### src/rtl/flag_event_pkg.sv
// Shared defaults, event record layout and FSM encoding for the flag event logger.
package flag_event_pkg;
  localparam int TS_W_DEF  = 16;
  localparam int DEPTH_DEF = 4;

  // Event record at the default timestamp width; the top re-declares the same layout at its own TS_W.
  typedef struct packed {
    logic [TS_W_DEF-1:0] ts;
    logic                val;
  } evt_t;

  typedef enum logic [0:0] {
    ARMED    = 1'b0,
    TRACKING = 1'b1
  } state_e;
endpackage

### src/rtl/flag_event_fifo.sv
// Synchronous FIFO with wrap-bit pointers; a push while full is accepted only alongside a pop.
module flag_event_fifo #(
  parameter int W     = 17,
  parameter int DEPTH = 4
) (
  input  logic                       clk,
  input  logic                       rst,
  input  logic                       push,
  input  logic                       pop,
  input  logic [W-1:0]               din,
  output logic [W-1:0]               dout,
  output logic                       full,
  output logic                       empty,
  output logic [$clog2(DEPTH):0]     count
);
  localparam int AW = $clog2(DEPTH);
  localparam logic [AW:0] PTR_ONE = (AW+1)'(1);

  logic [AW:0]  wr_ptr_q, wr_ptr_d, rd_ptr_q, rd_ptr_d;
  logic [W-1:0] mem_q [DEPTH];
  logic [W-1:0] mem_d [DEPTH];
  logic         do_push, do_pop;

  assign count = wr_ptr_q - rd_ptr_q;
  assign empty = (count == '0);
  assign full  = (count == (AW+1)'(DEPTH));
  // Head is forced to zero when empty so outputs read clean straight out of reset.
  assign dout  = empty ? '0 : mem_q[rd_ptr_q[AW-1:0]];

  always_comb begin
    do_pop   = pop && !empty;
    do_push  = push && (!full || do_pop);
    wr_ptr_d = do_push ? wr_ptr_q + PTR_ONE : wr_ptr_q;
    rd_ptr_d = do_pop  ? rd_ptr_q + PTR_ONE : rd_ptr_q;
    mem_d    = mem_q;
    if (do_push) mem_d[wr_ptr_q[AW-1:0]] = din;
  end

  always_ff @(posedge clk or posedge rst) begin
    if (rst) begin
      wr_ptr_q <= '0;
      rd_ptr_q <= '0;
      for (int i = 0; i < DEPTH; i++) mem_q[i] <= '0;
    end else begin
      wr_ptr_q <= wr_ptr_d;
      rd_ptr_q <= rd_ptr_d;
      mem_q    <= mem_d;
    end
  end
endmodule

### src/rtl/flag_event_logger.sv
// Timestamps edges of a monitored flag (plus an initial snapshot when first enabled) into a FIFO.
module flag_event_logger
  import flag_event_pkg::*;
#(
  parameter int TS_W  = TS_W_DEF,
  parameter int DEPTH = DEPTH_DEF
) (
  input  logic                    clk,
  input  logic                    rst,
  input  logic                    en,
  input  logic                    flag_in,
  input  logic                    clr_ovf,
  input  logic                    evt_ready,
  output logic                    evt_valid,
  output logic [TS_W-1:0]         evt_ts,
  output logic                    evt_val,
  output logic [$clog2(DEPTH):0]  count,
  output logic                    overflow
);
  typedef struct packed {
    logic [TS_W-1:0] ts;
    logic            val;
  } evt_w_t;

  logic [TS_W-1:0] ts_cnt_q, ts_cnt_d;
  logic            flag_q, flag_d;
  logic            overflow_q, overflow_d;
  state_e          state_q, state_d;
  logic            log_evt, drop, full, empty;
  evt_w_t          evt_in, evt_head;

  assign evt_in    = '{ts: ts_cnt_q, val: flag_in};
  assign evt_valid = !empty;
  assign evt_ts    = evt_head.ts;
  assign evt_val   = evt_head.val;
  assign overflow  = overflow_q;

  always_comb begin
    ts_cnt_d = ts_cnt_q + TS_W'(1);
    flag_d   = flag_in;
    state_d  = state_q;
    log_evt  = 1'b0;
    case (state_q)
      ARMED: if (en) begin
        log_evt = 1'b1;
        state_d = TRACKING;
      end
      TRACKING: log_evt = en && (flag_in != flag_q);
      default:  state_d = ARMED;
    endcase
    // Full implies non-empty, so a ready consumer always frees a slot this edge.
    drop       = log_evt && full && !evt_ready;
    overflow_d = drop ? 1'b1 : (clr_ovf ? 1'b0 : overflow_q);
  end

  always_ff @(posedge clk or posedge rst) begin
    if (rst) begin
      ts_cnt_q   <= '0;
      flag_q     <= 1'b0;
      overflow_q <= 1'b0;
      state_q    <= ARMED;
    end else begin
      ts_cnt_q   <= ts_cnt_d;
      flag_q     <= flag_d;
      overflow_q <= overflow_d;
      state_q    <= state_d;
    end
  end

  flag_event_fifo #(
    .W     ($bits(evt_w_t)),
    .DEPTH (DEPTH)
  ) u_fifo (
    .clk   (clk),
    .rst   (rst),
    .push  (log_evt),
    .pop   (evt_ready),
    .din   (evt_in),
    .dout  (evt_head),
    .full  (full),
    .empty (empty),
    .count (count)
  );
endmodule

### config.mk
export PLATFORM = ihp-sg13g2
export DESIGN_NAME = flag_event_logger
export DESIGN_NICKNAME = d
export VERILOG_FILES = /design/src/rtl/flag_event_pkg.sv /design/src/rtl/flag_event_fifo.sv /design/src/rtl/flag_event_logger.sv
export SDC_FILE = /design/constraint.sdc
export NUM_CORES = 1
export LEC_CHECK = 0
export BUFFER_PORTS_ARGS = -buffer_cell sg13g2_buf_4
export CAP_MARGIN = 20
export CORE_MARGIN = 17
export CORE_UTILIZATION = 30
export DETAILED_ROUTE_END_ITERATION = 10
export GPL_ROUTABILITY_DRIVEN = 0
export HOLD_SLACK_MARGIN = 0.02
export SLEW_MARGIN = 20
export SYNTH_ARGS = -nofsm -noshare
export SYNTH_HDL_FRONTEND = slang
export SYNTH_HIERARCHICAL = 1
export SYNTH_SLANG_ARGS = --single-unit
### constraint.sdc
create_clock -name clk -period 5.3 [get_ports clk]
set_input_delay 1.325 -clock clk [delete_from_list [all_inputs] [get_ports clk]]
set_output_delay 1.325 -clock clk [all_outputs]
set_load 0.05 [all_outputs]
Word-level counts from Yosys, hierarchy flattened
Index checks and enable logic that the tools add are counted.
W data, S select, Z words.
{"block": "word_totals", "input_bits": 6, "reg_bits": 93, "wordCells": 46, "output_inout_bits": 22}
{"block": "classes", "n_bitwise": 3, "n_lt_le_gt_ge": 3, "n_mux": 12, "n_reduce_logical": 12, "addsub": 4, "n_eq_ne": 2}
{"cell": "$bwmux W68", "n": 1}
{"cell": "$mux W17", "n": 4}
{"cell": "$bmux W17 S2", "n": 1}
{"cell": "$demux W17 S2", "n": 1}
{"cell": "$add A16 B1 Y16 const B", "n": 1}
{"cell": "$add A3 B1 Y3 const B", "n": 2}
{"cell": "$ge A3 B3 Y1 const B", "n": 2}
{"cell": "$logic_and A1 B1 Y1", "n": 6}
{"cell": "$not A2 Y3", "n": 2}
{"cell": "$mux W1", "n": 4}
{"cell": "$eq A3 B3 Y1 const B", "n": 1}
{"cell": "$logic_not A1 Y1", "n": 3}
{"cell": "$logic_not A3 Y1", "n": 1}
{"cell": "$lt A3 B1 Y1 const B", "n": 1}
{"cell": "$sub A3 B3 Y3", "n": 1}
{"cell": "$pmux W1 S2", "n": 1}
{"cell": "$reduce_bool A2 Y1", "n": 1}
{"cell": "$logic_or A1 B1 Y1", "n": 1}
{"cell": "$ne A1 B1 Y1", "n": 1}
{"cell": "$not A1 Y1", "n": 1}

Depth between registers and ports, before layout
Gate-level depths: netlist of the first run.
{"block": "depth", "ltp_word": 6, "depth_mapped": 7, "mapped_depth_nobuf": 4}

By module
Netlist of the first run, hierarchy kept.
{"mod": "flag_event_fifo", "seq_area_each_um2": 3625.2, "cells_each": 225, "n_inst": 1, "area_each_um2": 6312.3}
{"mod": "flag_event_logger", "seq_area_each_um2": 930.8, "cells_each": 66, "n_inst": 1, "area_each_um2": 1433.4}

Worst setup path after synthesis of the first run
No wires, ideal clock.
{"block": "synth_path", "path_type": "register -> output", "from": "reg u_fifo.rd_ptr_q[0]", "to": "out evt_ts[0]", "stages_incl_launch_ff": 5, "path_slack_ps": 2900, "t_arrival_ps": 1075, "n_path_buf": 2, "required_time_ps": 3975, "path_cell_list": "dfrbpq_1 buf_8 buf_1 mux4_1 and2_1"}
{"block": "synth_via", "elab_chain_len": 5, "elab_cells_between_ends": 7, "cone_classes": "add/sub (1); mux (4); bitwise (1); reduce/logical (1)"}
{"element": "start: declaration", "line_no": "flag_event_fifo.sv:19", "text": "logic [AW:0] wr_ptr_q, wr_ptr_d, rd_ptr_q, rd_ptr_d;"}
{"element": "start signal: assignment", "line_no": "flag_event_fifo.sv:46", "text": "rd_ptr_q <= rd_ptr_d;"}
{"element": "parallel branches: the longest is 4 deep, another holds $sub A3 B3 Y3"}
{"element": "$mux W17 (*)", "line_no": "flag_event_fifo.sv:28", "text": "assign dout = empty ? '0 : mem_q[rd_ptr_q[AW-1:0]];"}
{"element": "end: declaration", "line_no": "flag_event_logger.sv:15", "text": "output logic [TS_W-1:0] evt_ts,"}
Every way passes the cells marked *. The select of a mux whose other input is x is not followed.

Worst setup path after layout of the first run
{"block": "layout_path", "from": "reg u_fifo.rd_ptr_q[1]", "to": "out evt_ts[12]"}
The elaborated chain is that of the path after synthesis.

==> summary.txt, run 1 <==
Outcome
  – Status: finished with violations
  – Failing checks: max-fanout violations

STA
  – Slew HR: between 70% and 80%
  – Crit path time final: approximately 3100 ps
  – Max-fanout violation count: 1
  – Worst Skew: about 9.4 ps
  – Final Max Tran Viols: 0
  – Tcrit/Tclk final: about 59%
  – Hold Vio Cnt, Final: 0
  – # setup viols final: 0
  – Setup_tns: 0 ps
  – Fmax: 318 MHz
  – Slew at the pin closest to its max-slew limit: between 600 and 700 ps
  – RSZ-0062 raised after global routing: no

Detailed routing
  – Residual DRC: 0
  – DR WL/cell: 34.3 um
  – Vias per Instance: approximately 6.7
  – Antenna Nets Post-Route: 0
  – Total routed wirelength: around 12 mm
  – DRT iter0 DRCs: about 120
  – TritonRoute pass-1 iters: 4
  – Via count: about 2400

Setup path
  – Most frequent CP cell: buf_1
  – RR Startpoint: u_fifo/rd_ptr_q[1]$_DFFE_PP0P_
  – Startpoint Class: register
  – CP Data Arrival Time: around 1800 ps
  – CP startpoint: u_fifo/rd_ptr_q[1]$_DFFE_PP0P_
  – Setup CP Type: reg -> out
  – CP max FO: 7
  – Critical path cell sequence: buf_1, buf_1, buf_1, mux4_1, and2_1, buf_4
  – Crit end category: primary output
  – Largest stage delay, worst path: between 200 and 300 ps
  – Worst Path Required: 3970 ps
  – R2R setup slack: 3440 ps
  – Slowest CP cell: mux4_1

Global route
  – Grt peak-use layer: Metal2
  – Antenna violations before repair: 0
  – Vias in the first global route: roughly 2700
  – GRT Util Overall: under 10%
  – Grt ovf: 0
  – Metal4 Resource Use GR: 0%
  – First-pass GRT wire length: 19.3 mm
  – Global Route Metal3 Usage: between 7 and 8%
  – Metal2 Use GR: 10.6%
  – Largest net degree at the start of global routing: 17

Yosys
  – Main combinational cell family by area after synthesis: multiplexers
  – Synthesized area: slightly below 0.008 mm^2
  – Synth Net Count: around 300
  – Cells after Synth: roughly 290
  – YS warnings: 4
  – Syn avg cell area: ~27 um^2
  – Simple-Gate Fraction of Synth Area: 6.75%
  – Xor/xnor share of the synthesized area: 5.25%
  – Seq/Total Area, Yosys: between 50% and 60%
  – Synth unique cells: 26
  – Mux contribution to synthesized area: 24.3%
  – Yosys reg bits: 93
  – Post-synthesis compound-gate area fraction: less than 1%

Flow run
  – Max-cap viol count: 0

Finish
  – Fraction of layout cells with a size suffix above 1: approximately 13%
  – Fin cells: 356
  – Post-layout nets: roughly 360
  – Antenna diodes: 0
  – Area growth syn-to-layout: 14.4%
  – Fill cells: ~1500

Placed design
  – Hpwl dp: around 8.7 mm
  – Count of buffers from port buffering: 27
  – Cells after DPL: approximately 340

Clocking
  – Clk slew on worst S/H paths: approximately 30 ps
  – Post-CTS sizing: 0
  – Max H-tree Level: 4
  – CTS tree: built
  – Hold Buf Count CTS: 0
  – Root Buffer: buf_8
  – Clock Path Buffers: 2
  – Sink Count: 93
  – Setup Buffers After CTS: 0
  – Clock insertion delay at the later pin of the skew report: between 200 and 300 ps
  – CTS buffer count: 17

Die
  – Die area: ~0.038 mm^2
  – Initial core utilization: a little under a third
  – I/O pins: 28
  – Cell Rows: 42
  – Core region area: between 0.02 and 0.03 mm^2
  – Well Taps: 0
  – Die width: 195 um
  – Chip height: 195 um

Min path
  – Worst Hold Launch: overflow$_DFFE_PP0P_
  – Min-Delay Path Class: reg -> reg

Pwr
  – Cell area power density: roughly 300 mW/mm^2
  – Leakage power: roughly 1100 nW
  – Peak supply drop: approximately 0.0094 V
## sequential cells by signal (all words and copies together) (netlist names)
name / count
state_q: 1
u_fifo/wr_ptr_q: 3
u_fifo/mem_q: 68
u_fifo/rd_ptr_q: 3
overflow: 1
ts_cnt_q: 16
flag_q: 1
## report_power, final
group          switching (W)  internal (W)
Combinational       0.000388      0.000394
Clock               0.000208      0.000453
Sequential         0.0000600       0.00112
## cell families after synthesis
kind of cell	after synthesis
flip-flops	93
multiplexers	85
AND/OR/NAND/NOR	54
XOR/XNOR	28
buffers and inverters	28
AO/OA/AOI/OAI	3
## critical path: cells and delay by family (launching register included)
family	cells	cell delay, ps
multiplexers	1	290
buffers and inverters	4	860
flip-flops	1	280
AND/OR/NAND/NOR	1	90
## per-stage QoR
| stage | total power, W | cell area, um^2 | hold slack (ps) | setup slack (ps) | util, % |
|---|---|---|---|---|---|
| final | 0.00263 | 8860 | 294 | 2160 | 34.8 |
| after global routing | 0.00272 | 8860 | 323 | 2020 | 34.8 |
| after CTS | 0.00265 | 8860 | 296 | 2080 | 34.8 |
| after detailed placement | 0.00199 | 8100 | 286 | 2310 | 31.8 |
| after global placement | 0.00198 | 8100 | 287 | 2380 | 31.8 |
| after floorplan | 0.00178 | 7750 | 285 | 2480 | - |
## final cells by class
| class | instances | area, um^2 | area share (%) |
|---|---|---|---|
| clock inverter | 3 | 16.3 | 0.184 |
| clock buffer | 17 | 749 | 8.46 |
| timing repair buffer | 60 | 631 | 7.13 |
| inverter | 13 | 70.8 | 0.799 |
| multi-input combinational | 170 | 2840 | 32.0 |
| sequential | 93 | 4560 | 51.4 |
## cell usage after synthesis
master    count  area (um^2)
inv_1        13         70.8
buf_8         5          118
a21oi_1       1         9.07
nand2b_1      1         9.07
o21ai_1       2         18.1
and3_1        1         12.7
nor2b_1       2         18.1
nand3b_1      1         12.7
nor3_1        1         9.07
or2_2         1         10.9
or2_1         1         9.07
nand3_1       8         72.6
nor4_2        1         21.8
buf_1         6         43.5
and4_1        3         43.5
nor2_1        4         29.0
xor2_1        8          116
mux4_1       17          648
nand4_1       7         76.2
mux2_1       68         1230
nand2_1       6         43.5
buf_16        2         90.7
dfrbpq_1     93         4560
buf_4         2         29.0
and2_1       17          154
xnor2_1      20          290
## cell usage in the layout (no fill, tap or decap), drive strengths merged, types with 2 or more instances in the layout
master / netlist / routed
dfrbpq: 93 / 93
nand2: 6 / 6
nor2b: 2 / 2
mux2: 68 / 68
mux4: 17 / 17
or2: 2 / 2
o21ai: 2 / 2
and4: 3 / 3
inv: 13 / 16
nand3: 8 / 8
buf: 15 / 77
xor2: 8 / 8
nand4: 7 / 7
and2: 17 / 17
xnor2: 20 / 20
nor2: 4 / 4
## final timing paths
check,endpoint,depth (start not counted)
setup / recovery,evt_ts[12],6
hold / removal,overflow$_DFFE_PP0P_,2
setup reg to reg,u_fifo/mem_q[3]$_DFFE_PP0P_,6
hold reg to reg,overflow$_DFFE_PP0P_,2
max in group asynchronous,u_fifo/mem_q[61]$_DFFE_PP0P_,6
min in group asynchronous,u_fifo/mem_q[4]$_DFFE_PP0P_,2
## per-layer routing
metal / share of wire [%] / routed length (um)
Metal5: 0 / 0
Metal4: 0.090 / 11
Metal3: 47 / 5780
Metal2: 53 / 6420
No activity file was read; power rests on OpenSTA's default activity.
==> run 2, diff against run 1 <==
Clock period 5.3 ns to 3 ns, I/O delays scaled along.
==> run 2 against run 1 <==
Net effect: power up 76%; design area up 0.27%; the run still ends with max-fanout violations unresolved; global-route usage about the same; critical endpoint is now evt_ts[13]; critical path type unchanged; register-to-register slack worse by 2300 ps; hold slack better by 1.6 ps; sequential power up 76%; critical path depth down 1.
==> summary.txt, run 2 (synthesis results as in run 1) <==
Finish
  – Area growth syn-to-layout: 14.7%
  – Fraction of layout cells with a size suffix above 1: 13.1% (+0.17 points)
  – Max reg flops: 68 (unchanged)
  – Fill cells: 1564 (+0.97%)
  – Final instance area: 0.00889 mm^2 (+0.27%)
  – Commonest non-fill, non-tap cell in the layout: dfrbpq_1
  – Biggest regs: u_fifo/mem_q: 68 flops, ts_cnt_q: 16 flops
  – Antenna diodes: 0 (unchanged)
  – Post-layout nets: 364 (+0.83%)
  – Largest Register: u_fifo/mem_q
  – Most frequent cells in the layout: dfrbpq_1, mux2_1, buf_1

Die
  – Core region area: 0.0255 mm^2 (unchanged)
  – Chip height: 195 um (unchanged)
  – Initial core utilization: 30.4% (unchanged)
  – I/O pins: 28 (unchanged)
  – Well Taps: 0 (unchanged)
  – Die width: 195 um (unchanged)
  – Cell Rows: 42 (unchanged)
  – Die area: 0.0379 mm^2 (unchanged)

Clocking
  – Root Buffer: buf_8
  – Clock Path Buffers: 2 (unchanged)
  – Sink Count: 93 (unchanged)
  – CTS buffer count: 17 (unchanged)
  – Hold Buf Count CTS: 0 (unchanged)
  – Clock insertion delay at the later pin of the skew report: 290 ps (about the same)
  – Clk slew on worst S/H paths: 30 ps (about the same)
  – Max H-tree Level: 4 (unchanged)
  – Setup Buffers After CTS: 0 (unchanged)
  – CTS tree: built
  – Post-CTS sizing: 0 (unchanged)

Min path
  – Min-Delay Path Class: reg -> reg

Pwr
  – Peak supply drop: 0.00877 V (-6.5%)
  – Cell area power density: 522 mW/mm^2 (+76%)
  – Leakage power: 1100 nW (-0.32%)

Setup path
  – Worst Path Required: 2250 ps (-1720 ps)
  – Startpoint Class: register
  – CP Data Arrival Time: 1710 ps (-110 ps)
  – CP max FO: 8 (+1)
  – Setup CP Type: reg -> out
  – Crit end category: primary output

Detailed routing
  – Metal4 WL: 55 um (+400%)
  – Via count: 2386 (+0.68%)
  – Metal3 routed WL: 5.84 mm (+0.99%)
  – Vias per Instance: 6.65 (-0.17%)
  – DRT iter0 DRCs: 79 (-35%)
  – Total routed wirelength: 12.1 mm (-0.56%)
  – Residual DRC: 0 (unchanged)
  – Antenna Nets Post-Route: 0 (unchanged)
  – DRT Metal2 WL: 6.25 mm (-2.6%)
  – DR WL/cell: 33.8 um (-1.4%)
  – TritonRoute pass-1 iters: 4 (unchanged)

STA
  – Max-fanout violation count: 1 (unchanged)
  – Hold Vio Cnt, Final: 0 (unchanged)
  – Slew HR: 82.5% (+6.7 points)
  – Fmax: 407 MHz
  – Worst Skew: 4.36 ps (-5.07 ps)
  – Crit path time final: 2460 ps
  – Slew at the pin closest to its max-slew limit: 438 ps (-167 ps)
  – # setup viols final: 0 (unchanged)
  – Setup_tns: 0 ps (unchanged)
  – Final Max Tran Viols: 0 (unchanged)
  – Tcrit/Tclk final: 81.9%
  – RSZ-0062 raised after global routing: no

Global route
  – GRT Util Overall: 4.49% (+0.030 points)
  – Vias in the first global route: 2714 (-0.40%)
  – Largest net degree at the start of global routing: 17 (unchanged)
  – Grt ovf: 0 (unchanged)
  – First-pass GRT wire length: 19.1 mm (-0.60%)
  – Antenna violations before repair: 0 (unchanged)

Placed design
  – Count of buffers from port buffering: 27 (unchanged)
  – Hpwl dp: 8.78 mm (+0.46%)
  – Placed cell area: 0.00812 mm^2 (+0.29%)

Outcome
  – Status: finished with violations
  – Failing checks: max-fanout violations

Flow run
  – Max-cap viol count: 0 (unchanged)
[run 2: cell count changes in the layout (fill, tap and decap cells not counted), sizes merged]
cell | before | now
buf | 77 | 80
[run 2: path summary, 6_finish.rpt]
kind | to | slack, ps | cells past startpoint | from
max | evt_ts[13] | 540 | 5 | u_fifo/rd_ptr_q[1]$_DFFE_PP0P_
min in group asynchronous | ts_cnt_q[7]$_DFF_PP0_ | 730 | 2 | rst
min | overflow$_DFFE_PP0P_ | 300 | 2 | overflow$_DFFE_PP0P_
max reg2reg | u_fifo/mem_q[22]$_DFFE_PP0P_ | 1100 | 6 | u_fifo/rd_ptr_q[1]$_DFFE_PP0P_
max in group asynchronous | u_fifo/mem_q[0]$_DFFE_PP0P_ | 1510 | 5 | rst
min reg2reg | overflow$_DFFE_PP0P_ | 300 | 2 | overflow$_DFFE_PP0P_
[run 2: per-layer routing]
| layer | global-route usage [%] | part of all wire (%) |
|---|---|---|
| Metal4 | 0 | 0.45 |
| Metal3 | 7.57 | 48 |
| Metal2 | 10.7 | 51 |
| Metal5 | 0 | 0 |
[run 2: critical path, cell delays in order, from the launching register on]
cell and delay, ps:
dfrbpq_1 280, xnor2_1 220, nand3_1 430, buf_1 260, and2_1 120, buf_4 110
[run 2: where the power goes]
group | switching [W] | internal (W) | total, W
clock | 0.000365 | 0.000800 | 0.00117
combinational | 0.000689 | 0.000696 | 0.00139
sequential | 0.000100 | 0.00198 | 0.00208
total | 0.00115 | 0.00348 | 0.00464
[run 2: cell type report]
class	count	area, um^2	area share [%]
clock buffers	17	749	8.43
clock inverters	3	16.3	0.184
inverters	13	70.8	0.796
multi-input cells	170	2840	31.9
flip-flops and latches	93	4560	51.3
repair buffers	63	655	7.37
[run 2: per-stage QoR]
step,total power [W],util [%],setup WS [ps],hold WS [ps],instances
after floorplan,0.00315,-,754,285,291
after global placement,0.00351,31.9,801,286,339
after detailed placement,0.00351,31.9,789,288,339
after CTS,0.00469,34.9,467,299,359
after global routing,0.00481,34.9,351,327,359
final,0.00464,34.9,542,296,359
